File: src/rtl/ahb_prio_arbiter.sv
// AHB bus arbiter: fixed-priority grant with locked-transfer hold and SPLIT masking.
// Define AHB_ARB_RR_EN to compile in round-robin arbitration selected by rr_mode.
//
// state     | meaning
// ST_ARB    | normal arbitration on every hready edge
// ST_LOCKED | locked sequence in progress, grant frozen
// ST_RESP2  | second cycle of a two-cycle ERROR/RETRY/SPLIT response
module ahb_prio_arbiter #(
    parameter int NUM_MST = 16,
    parameter int DEF_MST = 0
) (
    input  logic               hclk,
    input  logic               hrst_n,
    input  logic [NUM_MST-1:0] hbusreqx,
    input  logic [NUM_MST-1:0] hlockx,
    input  logic [NUM_MST-1:0] hsplitx,
    input  logic               hready,
    input  logic [1:0]         hresp,
    input  logic               rr_mode,
    output logic [NUM_MST-1:0] hgrantx,
    output logic [3:0]         hmaster,
    output logic               hmastlock
);

    localparam logic [1:0] ST_ARB    = 2'd0;
    localparam logic [1:0] ST_LOCKED = 2'd1;
    localparam logic [1:0] ST_RESP2  = 2'd2;

    localparam logic [1:0] RESP_OKAY  = 2'b00;
    localparam logic [1:0] RESP_SPLIT = 2'b11;

    localparam logic [3:0]         DEF_IDX = 4'(DEF_MST);
    localparam logic [NUM_MST-1:0] DEF_GNT = {{(NUM_MST-1){1'b0}}, 1'b1} << DEF_MST;

    logic [1:0]         state;
    logic [1:0]         state_next;
    logic               lock_hold;
    logic               lock_next;
    logic [NUM_MST-1:0] split_mask;
    logic [NUM_MST-1:0] split_set;
    logic [NUM_MST-1:0] mask_next;
    logic [NUM_MST-1:0] eligible;
    logic [NUM_MST-1:0] winner_oh;
    logic [3:0]         grant_idx;
    logic [3:0]         lo_idx;
    logic [3:0]         rr_idx;
    logic [3:0]         winner_idx;
    logic               use_rr;
    logic               split_done;
    logic               arb_point;
    logic               owner_lock;
    logic               winner_lock;

    always_comb begin
        grant_idx = 4'd0;
        for (int i = 0; i < NUM_MST; i++) begin
            if (hgrantx[i]) grant_idx = 4'(i);
        end
    end

    assign owner_lock = |(hlockx & hgrantx);
    assign split_done = (state == ST_RESP2) && hready && (hresp == RESP_SPLIT);

    always_comb begin
        split_set = '0;
        for (int i = 0; i < NUM_MST; i++) begin
            split_set[i] = split_done && (hmaster == 4'(i));
        end
    end

    // A set from a completing SPLIT beats a same-cycle resume, and the new mask
    // already applies to the arbitration that the SPLIT forces.
    assign mask_next = (split_mask & ~hsplitx) | split_set;
    assign eligible  = hbusreqx & ~mask_next;
    assign arb_point = hready && (!lock_hold || split_done);

    always_comb begin
        lo_idx = DEF_IDX;
        for (int i = NUM_MST - 1; i >= 0; i--) begin
            if (eligible[i]) lo_idx = 4'(i);
        end
    end

`ifdef AHB_ARB_RR_EN
    logic [3:0] last_grant;
    logic [3:0] hi_idx;
    logic       hi_found;

    always_comb begin
        hi_idx   = DEF_IDX;
        hi_found = 1'b0;
        for (int i = NUM_MST - 1; i >= 0; i--) begin
            if (eligible[i] && (4'(i) > last_grant)) begin
                hi_idx   = 4'(i);
                hi_found = 1'b1;
            end
        end
    end

    // Nothing above the last winner means the search wraps to the lowest index.
    assign rr_idx = hi_found ? hi_idx : lo_idx;
    assign use_rr = rr_mode;

    always_ff @(posedge hclk or negedge hrst_n) begin
        if (!hrst_n) begin
            last_grant <= DEF_IDX;
        end else if (arb_point) begin
            last_grant <= winner_idx;
        end
    end
`else
    logic unused_rr_mode;
    assign unused_rr_mode = rr_mode;
    assign rr_idx         = lo_idx;
    assign use_rr         = 1'b0;
`endif

    always_comb begin
        if (|eligible) begin
            winner_idx = use_rr ? rr_idx : lo_idx;
        end else begin
            winner_idx = DEF_IDX;
        end
    end

    always_comb begin
        winner_oh = '0;
        for (int i = 0; i < NUM_MST; i++) begin
            winner_oh[i] = (winner_idx == 4'(i));
        end
    end

    assign winner_lock = |(hlockx & winner_oh);

    always_comb begin
        lock_next = lock_hold;
        if (arb_point) begin
            lock_next = winner_lock;
        end else if (hready && lock_hold && !owner_lock) begin
            lock_next = 1'b0;
        end
    end

    always_comb begin
        state_next = state;
        case (state)
            ST_ARB, ST_LOCKED: begin
                if (!hready && (hresp != RESP_OKAY)) begin
                    state_next = ST_RESP2;
                end else begin
                    state_next = lock_next ? ST_LOCKED : ST_ARB;
                end
            end
            ST_RESP2: begin
                // A RETRY inside a locked sequence leaves the lock in force.
                if (hready) state_next = lock_next ? ST_LOCKED : ST_ARB;
            end
            default: state_next = ST_ARB;
        endcase
    end

    always_ff @(posedge hclk or negedge hrst_n) begin
        if (!hrst_n) begin
            state      <= ST_ARB;
            lock_hold  <= 1'b0;
            split_mask <= '0;
            hgrantx    <= DEF_GNT;
            hmaster    <= DEF_IDX;
            hmastlock  <= 1'b0;
        end else begin
            state      <= state_next;
            lock_hold  <= lock_next;
            split_mask <= mask_next;
            if (arb_point) begin
                hgrantx <= winner_oh;
            end
            if (hready) begin
                hmaster   <= grant_idx;
                hmastlock <= owner_lock;
            end
        end
    end

endmodule

File: config.mk
export PLATFORM = ihp-sg13g2
export DESIGN_NAME = ahb_prio_arbiter
export DESIGN_NICKNAME = d
export VERILOG_FILES = /design/src/rtl/ahb_prio_arbiter.sv
export SDC_FILE = /design/constraint.sdc
export NUM_CORES = 1
export LEC_CHECK = 0
export BUFFER_PORTS_ARGS = -buffer_cell sg13g2_buf_2
export CAP_MARGIN = 20
export CORE_MARGIN = 35
export CORE_UTILIZATION = 38
export CTS_CLUSTER_DIAMETER = 200
export CTS_CLUSTER_SIZE = 4
export DETAILED_ROUTE_END_ITERATION = 8
export GPL_TIMING_DRIVEN = 0
export MAX_ROUTING_LAYER = Metal4
export SETUP_SLACK_MARGIN = 0.2
export SYNTH_ARGS = -nofsm -noshare
export SYNTH_HDL_FRONTEND = slang
export SYNTH_SLANG_ARGS = --single-unit
File: constraint.sdc
create_clock -name hclk -period 1.81 [get_ports hclk]
set_input_delay 0.362 -clock hclk [delete_from_list [all_inputs] [get_ports hclk]]
set_output_delay 0.362 -clock hclk [all_outputs]
set_load 0.01 [all_outputs]
==> results of run 1 <==
## sequential cells by signal (all words and copies together) (netlist names)
| signal | cells |
|---|---|
| hmaster | 4 |
| split_mask | 16 |
| hgrantx | 16 |
| state | 2 |
| hmastlock | 1 |
| lock_hold | 1 |
## cell families (layout without fill, tap and decap cells)
| kind of cell | Yosys count | in the layout | synth area share (%) |
|---|---|---|---|
| simple gates | 188 | 188 | 36.0 |
| compound gates | 79 | 79 | 16.9 |
| flops | 40 | 40 | 41.8 |
| buf+inv | 23 | 185 | 4.88 |
| mux | 1 | 1 | 0.387 |
## worst max-delay path: cells and delay by family
family        cells  cell delay [ns]
simple gates      3             0.30
buf+inv          21             1.47
## final timing paths
kind / endpoint / slack [ns] / cells past startpoint
max in group asynchronous: hgrantx[6]$_DFFE_PN0P_ / 0.84 / 4
min in group asynchronous: state[0]$_DFFE_PN0P_ / 0.65 / 3
worst min-delay path: split_mask[0]$_DFF_PN0_ / 0.30 / 2
worst min register to register: split_mask[0]$_DFF_PN0_ / 0.30 / 2
worst max register to register: split_mask[13]$_DFF_PN0_ / -0.20 / 23
worst max-delay path: split_mask[13]$_DFF_PN0_ / -0.22 / 24
## where the power goes
| group | switching (mW) | internal [mW] |
|---|---|---|
| sequential | 0.0491 | 1.30 |
| clock | 0.206 | 0.182 |
| combinational | 0.292 | 0.270 |
## Yosys cell counts (all sizes together)
library cell and instances:
a21o 1, a21oi 25, a221oi 8, a22oi 17, and2 28, and3 8
and4 3, buf 9, dfrbpq 40, inv 14, mux2 1, nand2 58
nand2b 23, nand3 7, nand3b 1, nand4 21, nor2 16, nor2b 6
nor3 8, nor4 5, o21ai 28, or2 3, or4 1
## through the flow
stage                     instances  setup WS, ns  hold slack [ns]  power [mW]  setup TNS [ns]
after detailed placement        419        -0.954            0.287        1.82          -11.90
after CTS                       477        -0.102            0.301        2.29          -0.389
after floorplan                 331       -0.0950            0.272        1.61          -0.190
final                           493        -0.219            0.297        2.30           -1.10
after global placement          404        -0.523            0.283        1.79           -5.20
after global routing            493        -0.311            0.314        2.40           -3.05
## layer usage
metal / global-route usage (%) / vias up / wire length [microns]
Metal1: - / 1539 / -
Metal2: 12.7 / 1388 / 6750
Metal3: 10.1 / 120 / 6960
Metal4: 0.170 / 0 / 728
Metal5: - / - / 0
## timing repair
action | 4_1_cts | 5_1_grt
pin swaps | 19 | 20
gates resized for setup | 28 | 12
setup buffers | 49 | 16
setup endpoints to repair | 17 | 18
## cell type report
| type | instances | area share [%] |
|---|---|---|
| sequential | 40 | 30.7 |
| multi-input combinational | 268 | 40.2 |
| inverter | 14 | 1.19 |
| clock buffer | 9 | 2.05 |
| timing repair buffer | 153 | 23.1 |
| buffer | 9 | 2.73 |
==> reports/metrics.cfg, run 1 <==
[synth]
sequential_to_total_area_share_from_yosys_stat_pct = 41.8
yosys-top-cells-area = dfrbpq_1 (42%), nand2_1 (9.0%), and2_1 (5.4%)
syn_avg_cell_area_sq_um = 14.2
post_syn_nets = 385
post_synth_num_cell_types = 27
yosys_warnings = 1
postSynthCellCount = 331
ys_seq_elements = 40
post_synth_instance_area_sq_um = 4690
synth_largest_area_cell = dfrbpq_1
netlist.area_leader.share_pct = 41.8

[final_layout]
layout-drive-gt1-share_pct = 24.7
multiInputGateArea_sq_um = 2570
finish.instance_area_sq_um = 6380
fill_cells = 714
layout-area-overhead-vs-synth_pct = 36.1
final_core_util_pct = 54.4
seq_area_sq_um = 1960
finish.net_count = 549
layout_commonest_cell = buf_2
layout.cells.most_common_list = buf_2 (82), buf_1 (69), nand2_1 (51)
n_antenna_cell = 0

[global_route]
first_global_vias = 3078
maximum_number_of_pins_on_one_net_before_global_route_repair = 9
first_pass_grt_wire_length_microns = 21200
globalRouteOverflowTotal = 0
grt_antenna_before_repair = 0
grt.total_usage_pct = 7.83

[floorplanning]
placementRows = 28
fp.dieW_microns = 181
die-area_sq_um = 32800
io-pin-count = 75
chip_height_microns = 181
initial_core_util_pct = 40.0
fp.coreArea_sq_um = 11700
n_tap_cell = 0

[run]
max_cap_violations = 0

[drt]
post-route-drc-count = 0
vias = 3047
wl_per_cell_microns = 29.3
routed_via_density = 6.18
dr.first_iter.drc_count = 198
route.final.wire_length_microns = 14400
drt_pre_antenna_iters = 4
antenna_violating_nets_post_route = 0

[place]
place_hpwl_microns = 11100
detailed_place.area_sq_um = 5470
portBuffers = 73
routabilityCongestion = 0.689

[clock_tree]
clock_sinks = 40
cts.path.max_buffers = 2
cts.reportedPaths.clkPinSlew_ns = 0.04
cts.root.buffer_cell = buf_4
cts_buffers = 9
clock_latency_ns = 0.23
ctsHoldBuffers = 0
cts_tree = built
number_of_h_tree_levels = 3

[sta]
fanout_violations = 0
finalHoldViolations = 0
rsz0062_at_grt = yes
period_needed_ns = 2.03
tightest_slew_ns = 0.254
fin_skew_ns = 0.00850
finalSetupViolations = 13
max_freq_ghz = 0.493
maxSlewHeadroom_pct = 89.9
worst_slack_ns = -0.219
post-route-period-util_pct = 112
number_of_pins_with_negative_max_slew_slack_in_the_final_report = 0

[worst_setup_path]
most_frequent_cp_cell = buf_1
critical-path-max-stage-delay_ns = 0.16
crit_path_start = hresp[0]
timing.critical_path.cells = buf_2, nor2b_2, buf_8, buf_16, buf_16, buf_16, nand4_1, buf_1, buf_1, buf_1, buf_1, buf_1, buf_1, buf_1, buf_1, buf_1, buf_1, buf_1, buf_1, buf_1, buf_1, buf_1, buf_1, nand2_1
setup.worst_path.class = primary input to flop
worst_ep_arrival_time_ns = 2.14
worstPathRequired_ns = 1.92
rr_startpoint = state[1]$_DFFE_PN0P_
timing.critical_path.to_type = flop
critPathSlowestCell = nand4_1
worstSetupStartpointType = primary input
path_max_fanout = 8

[pwr]
leakagePower_nw = 369
total_power_divided_by_cell_area_nw_per_um2 = 360
power.ir.vdd_worst_uv = 4900

[min_path]
hold_class = flop to flop
worstHoldStart = split_mask[0]$_DFF_PN0_

[status]
failing_checks = setup timing
run_status = finished, violations left

No activity file was read; power rests on OpenSTA's default activity.
==> run 2: changes to the inputs <==
--- a/config.mk
+++ b/config.mk
@@ -7,6 +7,7 @@
 export LEC_CHECK = 0
 export BUFFER_PORTS_ARGS = -buffer_cell sg13g2_buf_2
 export CAP_MARGIN = 20
+export CORE_ASPECT_RATIO = 1.1
 export CORE_MARGIN = 35
 export CORE_UTILIZATION = 38
 export CTS_CLUSTER_DIAMETER = 200
@@ -14,7 +15,6 @@
 export DETAILED_ROUTE_END_ITERATION = 8
 export GPL_TIMING_DRIVEN = 0
 export MAX_ROUTING_LAYER = Metal4
-export SETUP_SLACK_MARGIN = 0.2
 export SYNTH_ARGS = -nofsm -noshare
 export SYNTH_HDL_FRONTEND = slang
 export SYNTH_SLANG_ARGS = --single-unit
==> reports/metrics.cfg, run 2 (synthesis gave the netlist of run 1 again) <==
[worst_setup_path]
crit_path_start = hresp[0]
timing.critical_path.to_type = flop
worst_ep_arrival_time_ns = 2.08
crit_path_end = lock_hold$_DFF_PN0_
rr_startpoint = state[1]$_DFFE_PN0P_
worstPathRequired_ns = 1.93
worstSetupStartpointType = primary input
setup.worst_path.class = primary input to flop
reg2reg_slack_ns = -0.13
worst_r2r_endpoint = lock_hold$_DFF_PN0_
r2r_cells = 13
path_max_fanout = 8

[sta]
fin_skew_ns = 0.00675
maxSlewHeadroom_pct = 89.7
fanout_violations = 0
period_needed_ns = 1.96
worst_hold_slack_ns = 0.297
max_freq_ghz = 0.509
worst_slack_ns = -0.155
finalHoldViolations = 0
tightest_slew_ns = 0.259
rsz0062_at_grt = yes
number_of_pins_with_negative_max_slew_slack_in_the_final_report = 0
setup_total_negative_slack_ns = -0.680
post-route-period-util_pct = 109
finalSetupViolations = 13

[drt]
routed_via_density = 6.22
antenna_violating_nets_post_route = 0
drt_pre_antenna_iters = 5
route.final.wire_length_microns = 13800
wl_per_cell_microns = 28.9
vias = 2961
post-route-drc-count = 0
dr.first_iter.drc_count = 173

[pwr]
cellInternalPower_mw = 1.72
totalPowerFinal_mw = 2.26
share_comb_of_total_power_pct = 23.3
switching_power_mw = 0.539
power.ir.vdd_worst_uv = 7460
sequentialPowerShare_pct = 59.7
sw_frac_of_total_pct = 23.9
leakagePower_nw = 390
p_clk_share_pct = 17.0
total_power_divided_by_cell_area_nw_per_um2 = 370

[global_route]
first_global_vias = 3054
maximum_number_of_pins_on_one_net_before_global_route_repair = 9
globalRouteOverflowTotal = 0
first_pass_grt_wire_length_microns = 20500
grt.total_usage_pct = 7.86
grt_antenna_before_repair = 0

[final_layout]
layout-drive-gt1-share_pct = 25.4
seq_area_sq_um = 1970
layout-area-overhead-vs-synth_pct = 30.3
finish.net_count = 532
n_antenna_cell = 0
layout.cells.most_common_list = buf_2 (78), buf_1 (59), nand2_1 (52)
final_core_util_pct = 51.0
multiInputGateArea_sq_um = 2580
fill_cells = 764
largestRegisters = hgrantx x16, split_mask x16, hmaster x4
layout_commonest_cell = buf_2

[place]
routabilityCongestion = 0.673
place_hpwl_microns = 11100
portBuffers = 73

[clock_tree]
clock_latency_ns = 0.24
clock_sinks = 40
cts_buffers = 9
cts.reportedPaths.clkPinSlew_ns = 0.05
cts_tree = built
cts.path.max_buffers = 2
cts.root.buffer_cell = buf_4
ctsHoldBuffers = 0
number_of_h_tree_levels = 3

[floorplanning]
chip_height_microns = 186
io-pin-count = 75
placementRows = 30
die-area_sq_um = 32800
fp.dieW_microns = 176
n_tap_cell = 0
fp.coreArea_sq_um = 12000
initial_core_util_pct = 39.2

[status]
run_status = finished, violations left
failing_checks = setup timing

[run]
max_cap_violations = 0

[min_path]
hold_class = flop to flop
min_path_cells = 2

## run 2: cell count changes in the layout (fill, tap and decap cells not counted), moves of 2 or more
cell	delta
buf_8	+2
buf_1	-10
buf_16	-5
a21oi_1	-2
a21oi_2	+2
buf_2	-4
dfrbpq_1	-3
dfrbpq_2	+3
## run 2: power by group through the flow
stage               registers [mW]  logic [mW]  clock network (mW)
finish                        1.35       0.527               0.384
global route                  1.36       0.577               0.438
CTS                           1.35       0.515               0.395
detailed placement            1.36       0.463                   0
global placement              1.36       0.441                   0
floorplan                     1.35       0.260                   0
## run 2: final cells by class
type	instances	share of cell area, %
timing repair buffer	138	20.5
clock buffer	9	2.14
buffer	7	1.72
sequential	40	32.2
multi-input combinational	268	42.2
inverter	14	1.25
## run 2: what timing repair did
item | CTS | global route
setup buffers | 44 | 8
resized for setup | 29 | 12
pin swaps | 23 | 24
endpoints found under the setup margin | 16 | 15
## run 2: per-layer routing
layer / wire [microns] / share of wire (%) / global-route usage (%)
Metal4: 863 / 6.3 / 0.177
Metal3: 6510 / 47 / 9.64
Metal5: 0 / 0 / -
Metal2: 6380 / 46 / 13.2
## run 2: worst max-delay path, cell delays in order
cell	delay, ns
buf_2	0.06
nor2b_2	0.13
buf_8	0.11
buf_8	0.07
buf_8	0.07
nand4_1	0.14
buf_1	0.10
a22oi_1	0.11
nand3_1	0.14
o21ai_1	0.22
mux2_1	0.22
a221oi_1	0.16
buf_2	0.13
a21oi_2	0.06
## run 2: metrics by stage
| stage | setup slack, ns | cell area (sq um) | cells |
|---|---|---|---|
| 2_1_floorplan | -0.0959 | 4690 | 331 |
| 3_3_place_gp | -0.603 | 5350 | 404 |
| 3_5_place_dp | -1.10 | 5460 | 419 |
| 4_1_cts | -0.0768 | 6030 | 470 |
| 5_1_grt | -0.279 | 6110 | 476 |
| 6_report | -0.155 | 6110 | 476 |
## run 2: how the worst min path moves through the flow
stage	start	endpoint	slack, ns
2_1_floorplan	split_mask[0]$_DFF_PN0_	split_mask[0]$_DFF_PN0_	0.27
3_3_place_gp	split_mask[7]$_DFF_PN0_	split_mask[7]$_DFF_PN0_	0.28
3_5_place_dp	split_mask[11]$_DFF_PN0_	split_mask[11]$_DFF_PN0_	0.29
4_1_cts	split_mask[11]$_DFF_PN0_	split_mask[11]$_DFF_PN0_	0.30
5_1_grt	hsplitx[4]	split_mask[4]$_DFF_PN0_	0.31
6_report	split_mask[11]$_DFF_PN0_	split_mask[11]$_DFF_PN0_	0.30
